==> config.mk <==
export PLATFORM = asap7
export DESIGN_NAME = clock_display_driver
export DESIGN_NICKNAME = d
export VERILOG_FILES = /design/src/rtl/clock_display_driver.sv
export SDC_FILE = /design/constraint.sdc
export NUM_CORES = 1
export LEC_CHECK = 0
export ABC_AREA = 1
export BUFFER_PORTS_ARGS = -buffer_cell BUFx2_ASAP7_75t_R
export CORE_MARGIN = 1
export CORE_UTILIZATION = 30
export CORNER = BC
export CTS_CLUSTER_DIAMETER = 50
export DETAILED_ROUTE_END_ITERATION = 16
export GPL_ROUTABILITY_DRIVEN = 0
export SLEW_MARGIN = 10
export SYNTH_ARGS = -nofsm -noshare
export SYNTH_HDL_FRONTEND = slang
export SYNTH_SLANG_ARGS = --single-unit
==> constraint.sdc <==
# times in ps, capacitances in fF
create_clock -name clk_i -period 373 [get_ports clk_i]
set_input_delay 37.3 -clock clk_i [delete_from_list [all_inputs] [get_ports clk_i]]
set_output_delay 37.3 -clock clk_i [all_outputs]
set_load 2 [all_outputs]
==> src/rtl/clock_display_driver.sv <==
// Scans the time bus as four seven-segment digits plus AM/PM and colon LEDs.
// Optional macro COLON_BLINK_EN makes the colon blink every BLINK_FRAMES frames.
module clock_display_driver #(
  parameter int unsigned SCAN_DIV     = 1000,
  parameter int unsigned BLINK_FRAMES = 125
) (
  input  logic        clk_i,
  input  logic        rst_i,
  input  logic        enable_i,
  input  logic [10:0] display_bus_i,
  output logic [6:0]  seg_o,
  output logic [3:0]  dig_sel_o,
  output logic        am_pm_led_o,
  output logic        colon_o
);

  localparam int unsigned PreW = $clog2(SCAN_DIV);
  localparam logic [PreW-1:0] PreLast = PreW'(SCAN_DIV - 1);

  logic [PreW-1:0] prescaler_q, prescaler_d;
  logic [1:0]      digitIdx_q, digitIdx_d;
  logic [10:0]     snapshot_q, snapshot_d;
  logic [6:0]      seg_d;
  logic [3:0]      digSel_d;
  logic            amPm_d;
  logic            colon_d;
  logic            preTerm;
  logic            frameWrap;

  logic [3:0] hours;
  logic [5:0] minutes;
  logic       invalid;
  logic       hrTens;
  logic [3:0] hrOnes;
  logic [2:0] minTens;
  logic [3:0] minOnes;
  logic [6:0] digitSeg;

  function automatic logic [6:0] segOf(input logic [3:0] digit);
    case (digit)
      4'd0:    segOf = 7'h3F;
      4'd1:    segOf = 7'h06;
      4'd2:    segOf = 7'h5B;
      4'd3:    segOf = 7'h4F;
      4'd4:    segOf = 7'h66;
      4'd5:    segOf = 7'h6D;
      4'd6:    segOf = 7'h7D;
      4'd7:    segOf = 7'h07;
      4'd8:    segOf = 7'h7F;
      4'd9:    segOf = 7'h6F;
      default: segOf = 7'h00;
    endcase
  endfunction

  // The snapshot only reloads at a frame boundary, so one frame never mixes two bus values.
  always_comb begin
    preTerm     = enable_i && (prescaler_q == PreLast);
    frameWrap   = preTerm && (digitIdx_q == 2'd3);
    prescaler_d = '0;
    digitIdx_d  = '0;
    snapshot_d  = display_bus_i;
    if (enable_i) begin
      prescaler_d = preTerm ? '0 : prescaler_q + PreW'(1);
      digitIdx_d  = preTerm ? digitIdx_q + 2'd1 : digitIdx_q;
      snapshot_d  = frameWrap ? display_bus_i : snapshot_q;
    end
  end

  always_comb begin
    hours   = snapshot_q[9:6];
    minutes = snapshot_q[5:0];
    invalid = (hours == 4'd0) || (hours > 4'd12) || (minutes > 6'd59);
    hrTens  = (hours >= 4'd10);
    hrOnes  = hrTens ? hours - 4'd10 : hours;
    if (minutes >= 6'd50)      minTens = 3'd5;
    else if (minutes >= 6'd40) minTens = 3'd4;
    else if (minutes >= 6'd30) minTens = 3'd3;
    else if (minutes >= 6'd20) minTens = 3'd2;
    else if (minutes >= 6'd10) minTens = 3'd1;
    else                       minTens = 3'd0;
    minOnes = 4'(minutes - 6'(minTens) * 6'd10);
    case (digitIdx_q)
      2'd0:    digitSeg = segOf(minOnes);
      2'd1:    digitSeg = segOf({1'b0, minTens});
      2'd2:    digitSeg = segOf(hrOnes);
      default: digitSeg = hrTens ? 7'h06 : 7'h00;
    endcase
    if (invalid) digitSeg = 7'h40;
  end

  always_comb begin
    seg_d    = '0;
    digSel_d = '0;
    amPm_d   = 1'b0;
    if (enable_i) begin
      seg_d    = digitSeg;
      digSel_d = 4'b0001 << digitIdx_q;
      amPm_d   = snapshot_q[10];
    end
  end

  always_ff @(posedge clk_i or posedge rst_i) begin
    if (rst_i) begin
      prescaler_q <= '0;
      digitIdx_q  <= '0;
      snapshot_q  <= '0;
      seg_o       <= '0;
      dig_sel_o   <= '0;
      am_pm_led_o <= 1'b0;
      colon_o     <= 1'b0;
    end else begin
      prescaler_q <= prescaler_d;
      digitIdx_q  <= digitIdx_d;
      snapshot_q  <= snapshot_d;
      seg_o       <= seg_d;
      dig_sel_o   <= digSel_d;
      am_pm_led_o <= amPm_d;
      colon_o     <= colon_d;
    end
  end

`ifdef COLON_BLINK_EN
  localparam int unsigned FrameW = (BLINK_FRAMES > 1) ? $clog2(BLINK_FRAMES) : 1;
  localparam logic [FrameW-1:0] FrameLast = FrameW'(BLINK_FRAMES - 1);

  logic [FrameW-1:0] frameCnt_q, frameCnt_d;
  logic              colonOff_q, colonOff_d;
  logic              blinkTerm;

  // colonOff is cleared while disabled so the colon always comes back lit.
  always_comb begin
    blinkTerm  = frameWrap && (frameCnt_q == FrameLast);
    frameCnt_d = '0;
    colonOff_d = 1'b0;
    if (enable_i) begin
      frameCnt_d = frameCnt_q;
      colonOff_d = colonOff_q;
      if (frameWrap) begin
        frameCnt_d = blinkTerm ? '0 : frameCnt_q + FrameW'(1);
        colonOff_d = colonOff_q ^ blinkTerm;
      end
    end
    colon_d = enable_i & ~colonOff_q;
  end

  always_ff @(posedge clk_i or posedge rst_i) begin
    if (rst_i) begin
      frameCnt_q <= '0;
      colonOff_q <= 1'b0;
    end else begin
      frameCnt_q <= frameCnt_d;
      colonOff_q <= colonOff_d;
    end
  end
`else
  assign colon_d = enable_i & (BLINK_FRAMES > 0);
`endif

endmodule

## Word-level counts from Yosys, hierarchy flattened

Memories as Yosys holds them, arrays and structs flattened.
Index checks and enable logic that the tools add are counted.

- Bits in read-only memories: 280
- Logic and storage cells: 54
- Input port bits: 14
- Memory bits (writable): 0
- Memories: 3
- Output and inout port bits: 13
- Bits in latches: 0
- Register bits after elaboration: 36

- $add $sub $neg: 4
- Multipliers: 1
- Divide/modulo/power cells: 0
- Multiplexer cells: 18
- Reductions and logical operators: 6
- Bitwise gates (word level): 0
- Eq/ne operators: 6
- Shift operators: 1
- $lt $le $gt $ge: 8

Memories:

| memory | words | width | rd ports | clocked after memory_dff | wr ports | line | source |
|---|---|---|---|---|---|---|---|
| (no name shown) | 16 | 7 | 1 | 0 | 0 | 40 | `case (digit)` |
| (no name shown) | 16 | 7 | 1 | 0 | 0 | 40 |  |
| (no name shown) | 8 | 7 | 1 | 0 | 0 | 40 |  |

Operators by type and width:

| cell | count |
|---|---|
| $mux 11 | 2 |
| $pmux 7 s3 | 1 |
| $mux 10 | 2 |
| $mux 7 | 2 |
| $ge 6x5->1 const B | 2 |
| $ge 6x6->1 const B | 2 |
| $add 10x1->10 const B | 1 |
| $eq 10x10->1 const B | 1 |
| $mux 3 | 3 |
| $mux 2 | 4 |
| $mux 4 | 2 |
| $ge 6x4->1 const B | 1 |
| $gt 6x6->1 const B | 1 |
| $eq 2x2->1 const B | 2 |
| $ge 4x4->1 const B | 1 |
| $gt 4x4->1 const B | 1 |
| $logic_not 4->1 | 1 |
| $ne 2x1->1 const B | 2 |
| $shl 1x2->4 const A | 1 |
| $sub 4x4->4 | 1 |
| $sub 4x4->4 const B | 1 |
| $mul 3x3->3 const B | 1 |
| $add 2x1->2 const B | 1 |
| $eq 2x1->1 const B | 1 |
| 4 further kinds | 7 |

## Longest topological paths before layout

Gate-level depths: netlist (run 1).
An unclocked memory read counts as a cell.

- Word-level depth: 12
- Gate-level depth with buffers: 12
- Depth with buffers taken out: 11

## Worst setup path before layout (run 1)

OpenSTA, ideal clock, no wires.

- Kind: flip-flop to flip-flop
- Start point: reg snapshot_q[3]
- End point: reg seg_o[5]
- Library setup time: 15.3 ps
- Period minus slack after synthesis: 299.8 ps
- Path buffers: 1
- Stages on the path, launching flop included: 12
- Path slack: 73.2 ps
- Arrival: 284.5 ps
- Path through: DFFASRHQNx1 > BUFx3 > AND2x2 > OAI21x1 > OAI21x1 > NAND3x2 > FAx1 > INVx1 > OAI21x1 > NAND2x1 > OAI21x1 > AOI21x1

- Cells in the longest elaborated chain, start to end: 12
- Elaborated cells between the ends (all ways): 19
- Those cells by class: add/sub: 1; mul: 1; order compare: 6; mux: 8; reduce/logical: 1; memory: 2

Ends and longest elaborated chain:

| item | line | source |
|---|---|---|
| start, declared | 22 | `logic [10:0] snapshot_q, snapshot_d;` |
| start signal, assigned | 114 | `snapshot_q <= snapshot_d;` |
| $ge 6x4->1 | 79 | `else if (minutes >= 6'd10) minTens = 3'd1;` |
| $mux 1 | 79 |  |
| $mux 2 | 78 | `else if (minutes >= 6'd20) minTens = 3'd2;` |
| $mux 2 | 77 | `else if (minutes >= 6'd30) minTens = 3'd3;` |
| $mux 3 | 76 | `else if (minutes >= 6'd40) minTens = 3'd4;` |
| $mux 3 | 75 | `if (minutes >= 6'd50) minTens = 3'd5;` |
| $mul 3x3->3 | 81 | `minOnes = 4'(minutes - 6'(minTens) * 6'd10);` |
| $sub 4x4->4 | 81 |  |
| $mem_v2 16x7 | -- |  |
| $pmux 7 s3 | 82 | `case (digitIdx_q)` |
| $mux 7 * | 88 | `if (invalid) digitSeg = 7'h40;` |
| $mux 7 * | 95 | `if (enable_i) begin` |
| via seg_d[5] | 23 | `logic [6:0] seg_d;` |
| end signal, assigned | 115 | `seg_o <= seg_d;` |
| end, declared | 11 | `output logic [6:0] seg_o,` |

Mark *: on every way through the listed nets, which the timed path passes. The rest lies on a longest branch.
A chain may end at the register's enable or synchronous reset.

## Final worst setup path (run 1)

- Start point: reg snapshot_q[3]
- End point: reg seg_o[6]

Same word-level chain as after synthesis.

==> results of run 1 <==
-- layout by cell type (no fill, tap or decap) --
master and instances:
AND2x2 7, AND3x1 15, AND4x1 2, AO21x1 14, AO21x2 1, AOI211x1 1
AOI21x1 19, AOI221x1 1, BUFx12 1, BUFx2 31, DFFASRHQNx1 36, FAx1 1
INVx1 46, INVx2 4, INVx3 1, INVx4 1, NAND2x1 37, NAND2x2 4
NAND3x1 1, NAND3x2 1, NOR2x1 18, NOR2x2 2, OA211x2 1, OA21x2 18
OAI21x1 15, OR4x1 1, TIEHIx1 36
-- logic make-up after synthesis --
family | Yosys count | share of synthesized area
and+or+nand+nor | 88 | 0.252
AOI/OAI and AO/OA | 70 | 0.230
other | 1 | 0.00132
DFF | 36 | 0.411
adders and majority gates | 1 | 0.00615
buffers and inverters | 62 | 0.0989
-- worst max path at each step --
stage / slack (ps) / start / cells past startpoint / to
after floorplan: 73 / snapshot_q[3] / 11 / seg_o[5]
after global placement: 44 / snapshot_q[3] / 10 / seg_o[6]
after detailed placement: 39 / snapshot_q[3] / 10 / seg_o[6]
after CTS: 33 / snapshot_q[3] / 10 / seg_o[6]
after global routing: 18 / snapshot_q[1] / 10 / seg_o[6]
final: 36 / snapshot_q[3] / 10 / seg_o[6]
-- per-layer routing --
layer / GRT usage / up-vias / part of all wire
M4: 0.0159 / 13 / 0.068
M6: 0 / 0 / 0
M5: 0.0162 / 0 / 0.033
M7: 0 / - / 0
M3: 0.0780 / 55 / 0.45
M2: 0.104 / 1124 / 0.45
M1: - / 880 / -
-- layout make-up --
type	count	area (um^2)
fillers	540	68.9
multi-input cells	159	16.2
flip-flops and latches	36	13.6
inverters	50	2.25
well taps	76	2.22
repair buffers	26	1.90
tie cells	36	1.57
clock buffers	6	0.598
clock inverters	2	0.160
-- synth_stat cells (all sizes together) --
cell       count
AND2           7
AND4           2
OAI21         15
OA21          18
OR4            1
FA             1
NOR2          20
BUF           12
AOI21         19
AOI221         1
NAND2         41
NAND3          2
AO21          15
AND3          15
TIEHI          1
AOI211         1
OA211          1
DFFASRHQN     36
INV           50
-- metrics by stage --
stage	area [um^2]	instances
3_5_place_dp	37.8	383
2_1_floorplan	34.7	293
6_report	38.5	391
3_3_place_gp	37.8	383
4_1_cts	38.5	391
5_1_grt	38.5	391
-- flip-flops by register name, summed over array words and instances, names as in the netlist --
name,flops
am_pm_led_o,1
dig_sel_o,4
snapshot_q,11
prescaler_q,10
digitIdx_q,2
seg_o,7
colon_o,1
-- power by group through the flow --
stage | sequential [uW] | clock (uW) | combinational [uW]
finish | 149 | 91.6 | 205
global route | 151 | 98.5 | 217
CTS | 149 | 93.9 | 207
detailed placement | 153 | 0 | 206
global placement | 153 | 0 | 206
floorplan | 140 | 0 | 200
==> metrics.cfg, run 1 <==
[placement]
portBuffers=26
dp_hpwl_um=405
pre_cts_slack_ps=39.0

[worst_setup_path]
cpPeakStageDelay_ps=81
timing.rr.end=seg_o[6]
start_kind=flip-flop
critPathBufInv=1
r2r-start=snapshot_q[3]
required_ps=398
cp_slowest_cell=FAx1
arrival_ps=363
path_common_cell=OAI21x1
reg2reg_depth=10
cp_max_fo=7
crit_chain=AND2x2, OAI21x1, OAI21x1, NAND3x2, FAx1, INVx1, OAI21x1, NAND2x1, OAI21x1, AOI21x1
critPathTopFamily=adder cells
critPathCaptureType=flip-flop
worst-setup-path-type=reg2reg
r2r_slack_ps=36

[pwr]
power_uw=446
clockPowerShare=0.205
p_int_uw=245
p_comb_frac=0.460
switching_power_uw=201
switching_share=0.451
cellPowerDensity_nw_per_um2=11600
seqPwrFrac=0.334
p_leak_uw=0.0175
vdd_ir_drop_max_mv=2.68

[global_routing]
grt_max_degree=37
first_global_vias=1973
grt_util_all_layers=0.0433
gr-total-overflow=0
grt_pass1_wl_um=884

[timing]
tightest_slew_ps=217
hold_viol_final=0
finalCritPeriodShare=0.905
layout_min_cycle_time_ps=337
finalSetupViolCount=0
holdWs_ps=6.00
fin_skew_ps=3.51
slew_viol_final=0
fmax_mhz=2960
max_slew_margin=0.321
finalSetupTns_ps=0
rsz0062_at_grt=false
finalWorstSetupSlack_ps=35.6

[floorplanning]
die_y_um=12.5
core_area_um2=107
dieArea_um2=157
die_x_um=12.5
ios=27
initial_core_util=0.309
num_rows=38

[synth]
synth_top_cell_area_share=0.411
ys_seq_elements=36
syn_area_um2=33.2
ys_seq_area_frac=0.411
syn_area_per_cell_um2=0.129
yosysTopAreaCell=DFFASRHQNx1
ys_types=26
syn_inst=258
yosys-top-cells-area=DFFASRHQNx1 (41%), NAND2x1 (9.8%), AOI21x1 (6.7%), INVx1 (6.1%), OA21x2 (5.5%)
ys_warn_count=1

[cts]
cts_tree=done
ctsHoldBuffers=0
cts_resized=0
cts_buffers=5
clk_pin_slew_ps=26
cts_sinks=36
postCtsSetupBuffers=0
clock_path_buffers=2
root_buffer=BUFx2
cts.htree.levels=2
clk_latency_ps=39

[hold_path]
min_to=colon_o
hold_path_class=in2reg
min-delay-start=enable_i
hold_path_depth=1

[route]
wl_m3_um=230
via_per_inst=5.30
num_vias=2072
antenna_left=0
avgRoutedWirePerCell_um=1.31
dr.first_iter.drc_count=18
wl_m2_um=229
routed_wl_um=513
m4WireLength_um=35
drc=0
drt_pass1_iterations=3

[run_status]
status=finished clean

[layout]
drive_gt1_frac=0.229
antennaDiodeCount=0
syn_to_final_growth_pct=16.2
final_util=0.359
nets=329

[job]
max-cap-violations=0

Note: power is estimated with default switching activity, not from simulation.
==> run 2, diff against run 1 <==
--- a/config.mk
+++ b/config.mk
@@ -7,6 +7,8 @@
 export LEC_CHECK = 0
 export ABC_AREA = 1
 export BUFFER_PORTS_ARGS = -buffer_cell BUFx2_ASAP7_75t_R
+export CAP_MARGIN = 20
+export CORE_ASPECT_RATIO = 1.25
 export CORE_MARGIN = 1
 export CORE_UTILIZATION = 30
 export CORNER = BC
==> metrics.cfg, run 2 (same netlist as run 1, synthesis figures left out) <==
[global_routing]
grt_pass1_wl_um=889
grt_util_all_layers=0.0422
gr-total-overflow=0
grt_max_degree=37
first_global_vias=2057

[floorplanning]
die_x_um=11.4
ios=27
die_y_um=13.8
num_rows=43
dieArea_um2=157
initial_core_util=0.306
core_area_um2=108

[worst_setup_path]
start_kind=flip-flop
critPathCaptureType=flip-flop
cp-startpoint=snapshot_q[3]
worst-setup-path-type=reg2reg
r2r-start=snapshot_q[3]
cp_max_fo=7
timing.rr.end=seg_o[6]
arrival_ps=370
endpoint=seg_o[6]
required_ps=401
r2r_slack_ps=31
reg2reg_depth=10

[layout]
stdcell_count=402
final_cell_mix=INVx1 (46), NAND2x1 (37), DFFASRHQNx1 (36), TIEHIx1 (36), BUFx2 (26)
nFillCells=556
antennaDiodeCount=0
drive_gt1_frac=0.231
nets=330
final_util=0.363
syn_to_final_growth_pct=18.7
reg_top3=snapshot_q (11), prescaler_q (10), seg_o (7)
top_register=snapshot_q
final_common_cell=INVx1
largest_reg_flops=11

[timing]
fmax_mhz=2920
finalSetupTns_ps=0
rsz0062_at_grt=false
finalSetupViolCount=0
max_slew_margin=0.640
layout_min_cycle_time_ps=342
finalCritPeriodShare=0.917
fin_skew_ps=2.50
tightest_slew_ps=115
hold_viol_final=0
slew_viol_final=0
holdWs_ps=6.38

[job]
max-cap-violations=0

[route]
drc=0
antenna_left=0
dr.first_iter.drc_count=51
num_vias=2099
drt_pass1_iterations=3
wl_m2_um=207
top_layer=M5
wl_m3_um=251
m4WireLength_um=28
via_per_inst=5.22
routed_wl_um=504
avgRoutedWirePerCell_um=1.25

[cts]
cts.htree.levels=2
cts_sinks=36
clock_path_buffers=2
cts_resized=0
postCtsSetupBuffers=0
clk_latency_ps=42
clk_pin_slew_ps=17
cts_tree=done
cts_buffers=5
root_buffer=BUFx4
ctsHoldBuffers=0

[placement]
dp_hpwl_um=401
dpl.cell_count=393
portBuffers=26

[hold_path]
hold_path_depth=1
hold_path_class=in2reg

[pwr]
vdd_ir_drop_max_mv=2.87
p_leak_uw=0.0181
cellPowerDensity_nw_per_um2=12100
power_uw=478

[run_status]
status=finished clean

-- run 2: metal layers --
metal / track usage / vias to the layer above
M1: - / 882
M2: 0.0914 / 1132
M3: 0.0855 / 72
M4: 0.0110 / 13
M5: 0.0183 / 0
M6: 0 / 0
M7: 0 / -
-- run 2: worst min path at each step --
stage | from | end | slack [ps]
3_3_place_gp | snapshot_q[10] | am_pm_led_o | 43
4_1_cts | enable_i | colon_o | 5
3_5_place_dp | snapshot_q[10] | am_pm_led_o | 43
6_report | enable_i | colon_o | 6
2_1_floorplan | enable_i | colon_o | 27
5_1_grt | enable_i | colon_o | 5
-- run 2: critical path, stage by stage (launching register included) --
cell         delay (ps)
DFFASRHQNx1          62
AND2x2               26
OAI21x1              17
OAI21x1              25
NAND3x2              22
FAx1                 84
INVx1                33
OAI21x1              18
NAND2x1              16
OAI21x1              10
AOI21x1              11
-- run 2: metrics by stage --
stage | setup WS (ps) | area, um^2
finish | 30.9 | 39.4
global route | 17.1 | 39.4
CTS | 31.9 | 39.1
detailed placement | 36.0 | 38.1
global placement | 43.6 | 38.1
floorplan | 73.2 | 34.7
-- run 2: cell type report --
type                    instances  area (um^2)  area share
clock buffers                   7        0.977      0.0248
clock inverters                 1        0.102     0.00259
inverters                      50         2.25      0.0570
multi-input cells             159         16.2       0.411
flip-flops and latches         36         13.6       0.347
well taps                      86         2.51      0.0637
tie cells                      36         1.57      0.0400
repair buffers                 27         2.13      0.0541
-- run 2: power breakdown --
group,switching [uW],leakage [uW],internal [uW],total [uW]
Combinational,129,0.0132,77.6,207
Sequential,20.3,0.00399,129,149
Clock,52.2,0.000919,70.2,122
==> run 3, diff against run 2 <==
==> constraint.sdc (replaced) <==
# times in ps, capacitances in fF
create_clock -name clk_i -period 320 [get_ports clk_i]
set_input_delay 32 -clock clk_i [delete_from_list [all_inputs] [get_ports clk_i]]
set_output_delay 32 -clock clk_i [all_outputs]
set_load 2 [all_outputs]
==> metrics.cfg, run 3 (same netlist as run 1, synthesis figures left out) <==
[worst_setup_path]
worst-setup-path-type=reg2reg
cpPeakStageDelay_ps=63
path_common_cell=OAI21x1
critPathBufInv=1
arrival_ps=310
cp_max_fo=7
start_kind=flip-flop
required_ps=347
critPathCaptureType=flip-flop
cp_slowest_cell=DFFASRHQNx1
crit_chain=AND2x2, OAI21x1, OAI21x1, NAND3x2, FAx1, INVx1, OAI21x1, NAND2x1, OAI21x1, AOI21x1
critPathTopFamily=compound AO/OA/AOI/OAI gates

[route]
routed_wl_um=512
drt_pass1_iterations=3
avgRoutedWirePerCell_um=1.27
via_per_inst=5.22
num_vias=2107
wl_m3_um=250
drc=0
wl_m2_um=208
m4WireLength_um=34
antenna_left=0
dr.first_iter.drc_count=36

[cts]
cts_resized=0
cts_tree=done
cts_sinks=36
ctsHoldBuffers=0
cts.htree.levels=2
root_buffer=BUFx4
clk_pin_slew_ps=17
cts_buffers=5
clk_latency_ps=42
postCtsSetupBuffers=0
clock_path_buffers=2

[global_routing]
gr-total-overflow=0
grt_pass1_wl_um=885
grt_max_degree=37
grt_util_all_layers=0.0424
first_global_vias=2027

[timing]
rsz0062_at_grt=false
finalCritPeriodShare=0.882
layout_min_cycle_time_ps=282
fmax_mhz=3540
slew_viol_final=0
finalSetupTns_ps=0
max_slew_margin=0.641
finalSetupViolCount=0
hold_viol_final=0
tightest_slew_ps=115
fin_skew_ps=2.56

[pwr]
cellPowerDensity_nw_per_um2=13600
p_leak_uw=0.0180
vdd_ir_drop_max_mv=3.34
power_uw=535

[floorplanning]
dieArea_um2=157
die_y_um=13.8
ios=27
die_x_um=11.4
core_area_um2=108
initial_core_util=0.306
num_rows=43

[job]
max-cap-violations=0

[layout]
stdcell_count=404
largest_reg_flops=11
final_cell_mix=INVx1 (46), NAND2x1 (37), DFFASRHQNx1 (36), TIEHIx1 (36), BUFx2 (27)
antennaDiodeCount=0
syn_to_final_growth_pct=18.6
drive_gt1_frac=0.236
nets=332
final_common_cell=INVx1
top_register=snapshot_q
reg_top3=snapshot_q (11), prescaler_q (10), seg_o (7)

[run_status]
status=finished clean

[placement]
dpl.cell_count=395
dp_hpwl_um=407
portBuffers=26

[hold_path]
hold_path_class=in2reg

-- run 3: changes by cell type in the layout (fill, tap and decap cells not counted), sizes merged --
| cell | change |
|---|---|
| BUF | +2 |
-- run 3: worst paths after layout --
kind,from,endpoint,slack (ps),depth (start not counted)
worst max-delay path,snapshot_q[3],seg_o[6],38,10
worst min-delay path,enable_i,colon_o,1,1
worst max register to register,snapshot_q[3],seg_o[6],38,10
worst min register to register,snapshot_q[10],am_pm_led_o,43,1
max in group asynchronous,rst_i,seg_o[5],249,3
min in group asynchronous,rst_i,prescaler_q[6],14,2
-- run 3: cell type report --
cell class / instances / area [um^2]
fill: 549 / 69.1
multi-input combinational: 159 / 16.2
sequential: 36 / 13.6
tap: 86 / 2.51
timing repair buffer: 29 / 2.33
inverter: 50 / 2.25
tie: 36 / 1.57
clock buffer: 7 / 0.758
clock inverter: 1 / 0.0875
-- run 3: worst register-to-register path, delay by kind of cell (launching register included) --
family	cells	stage delay [ps]
compound gates	5	77
simple gates	3	64
flops	1	63
fa+ha+maj	1	42
buf+inv	1	21
-- run 3: per-stage QoR --
stage	util	setup WS, ps	area (um^2)	hold slack [ps]
floorplan	-	20.2	34.7	22.0
global placement	0.353	43.8	38.2	43.1
detailed placement	0.353	42.0	38.2	42.7
CTS	0.360	38.5	39.1	0.957
global route	0.363	25.0	39.4	0.438
finish	0.363	37.7	39.4	1.30
-- run 3: power breakdown --
group	total, uW	switching (uW)	internal (uW)	leakage [uW]
combinational	246	153	93.6	0.0134
clock	116	59.0	57.3	0.000641
sequential	173	22.5	150	0.00399
total	535	234	301	0.0180
-- run 3: metal layers --
layer	GRT usage	vias to the layer above	share of wire
M4	0.0145	14	0.066
M5	0.0191	0	0.035
M3	0.0840	63	0.49
M6	0	0	0
M2	0.0905	1144	0.41
M7	0	-	0
M1	-	886	-
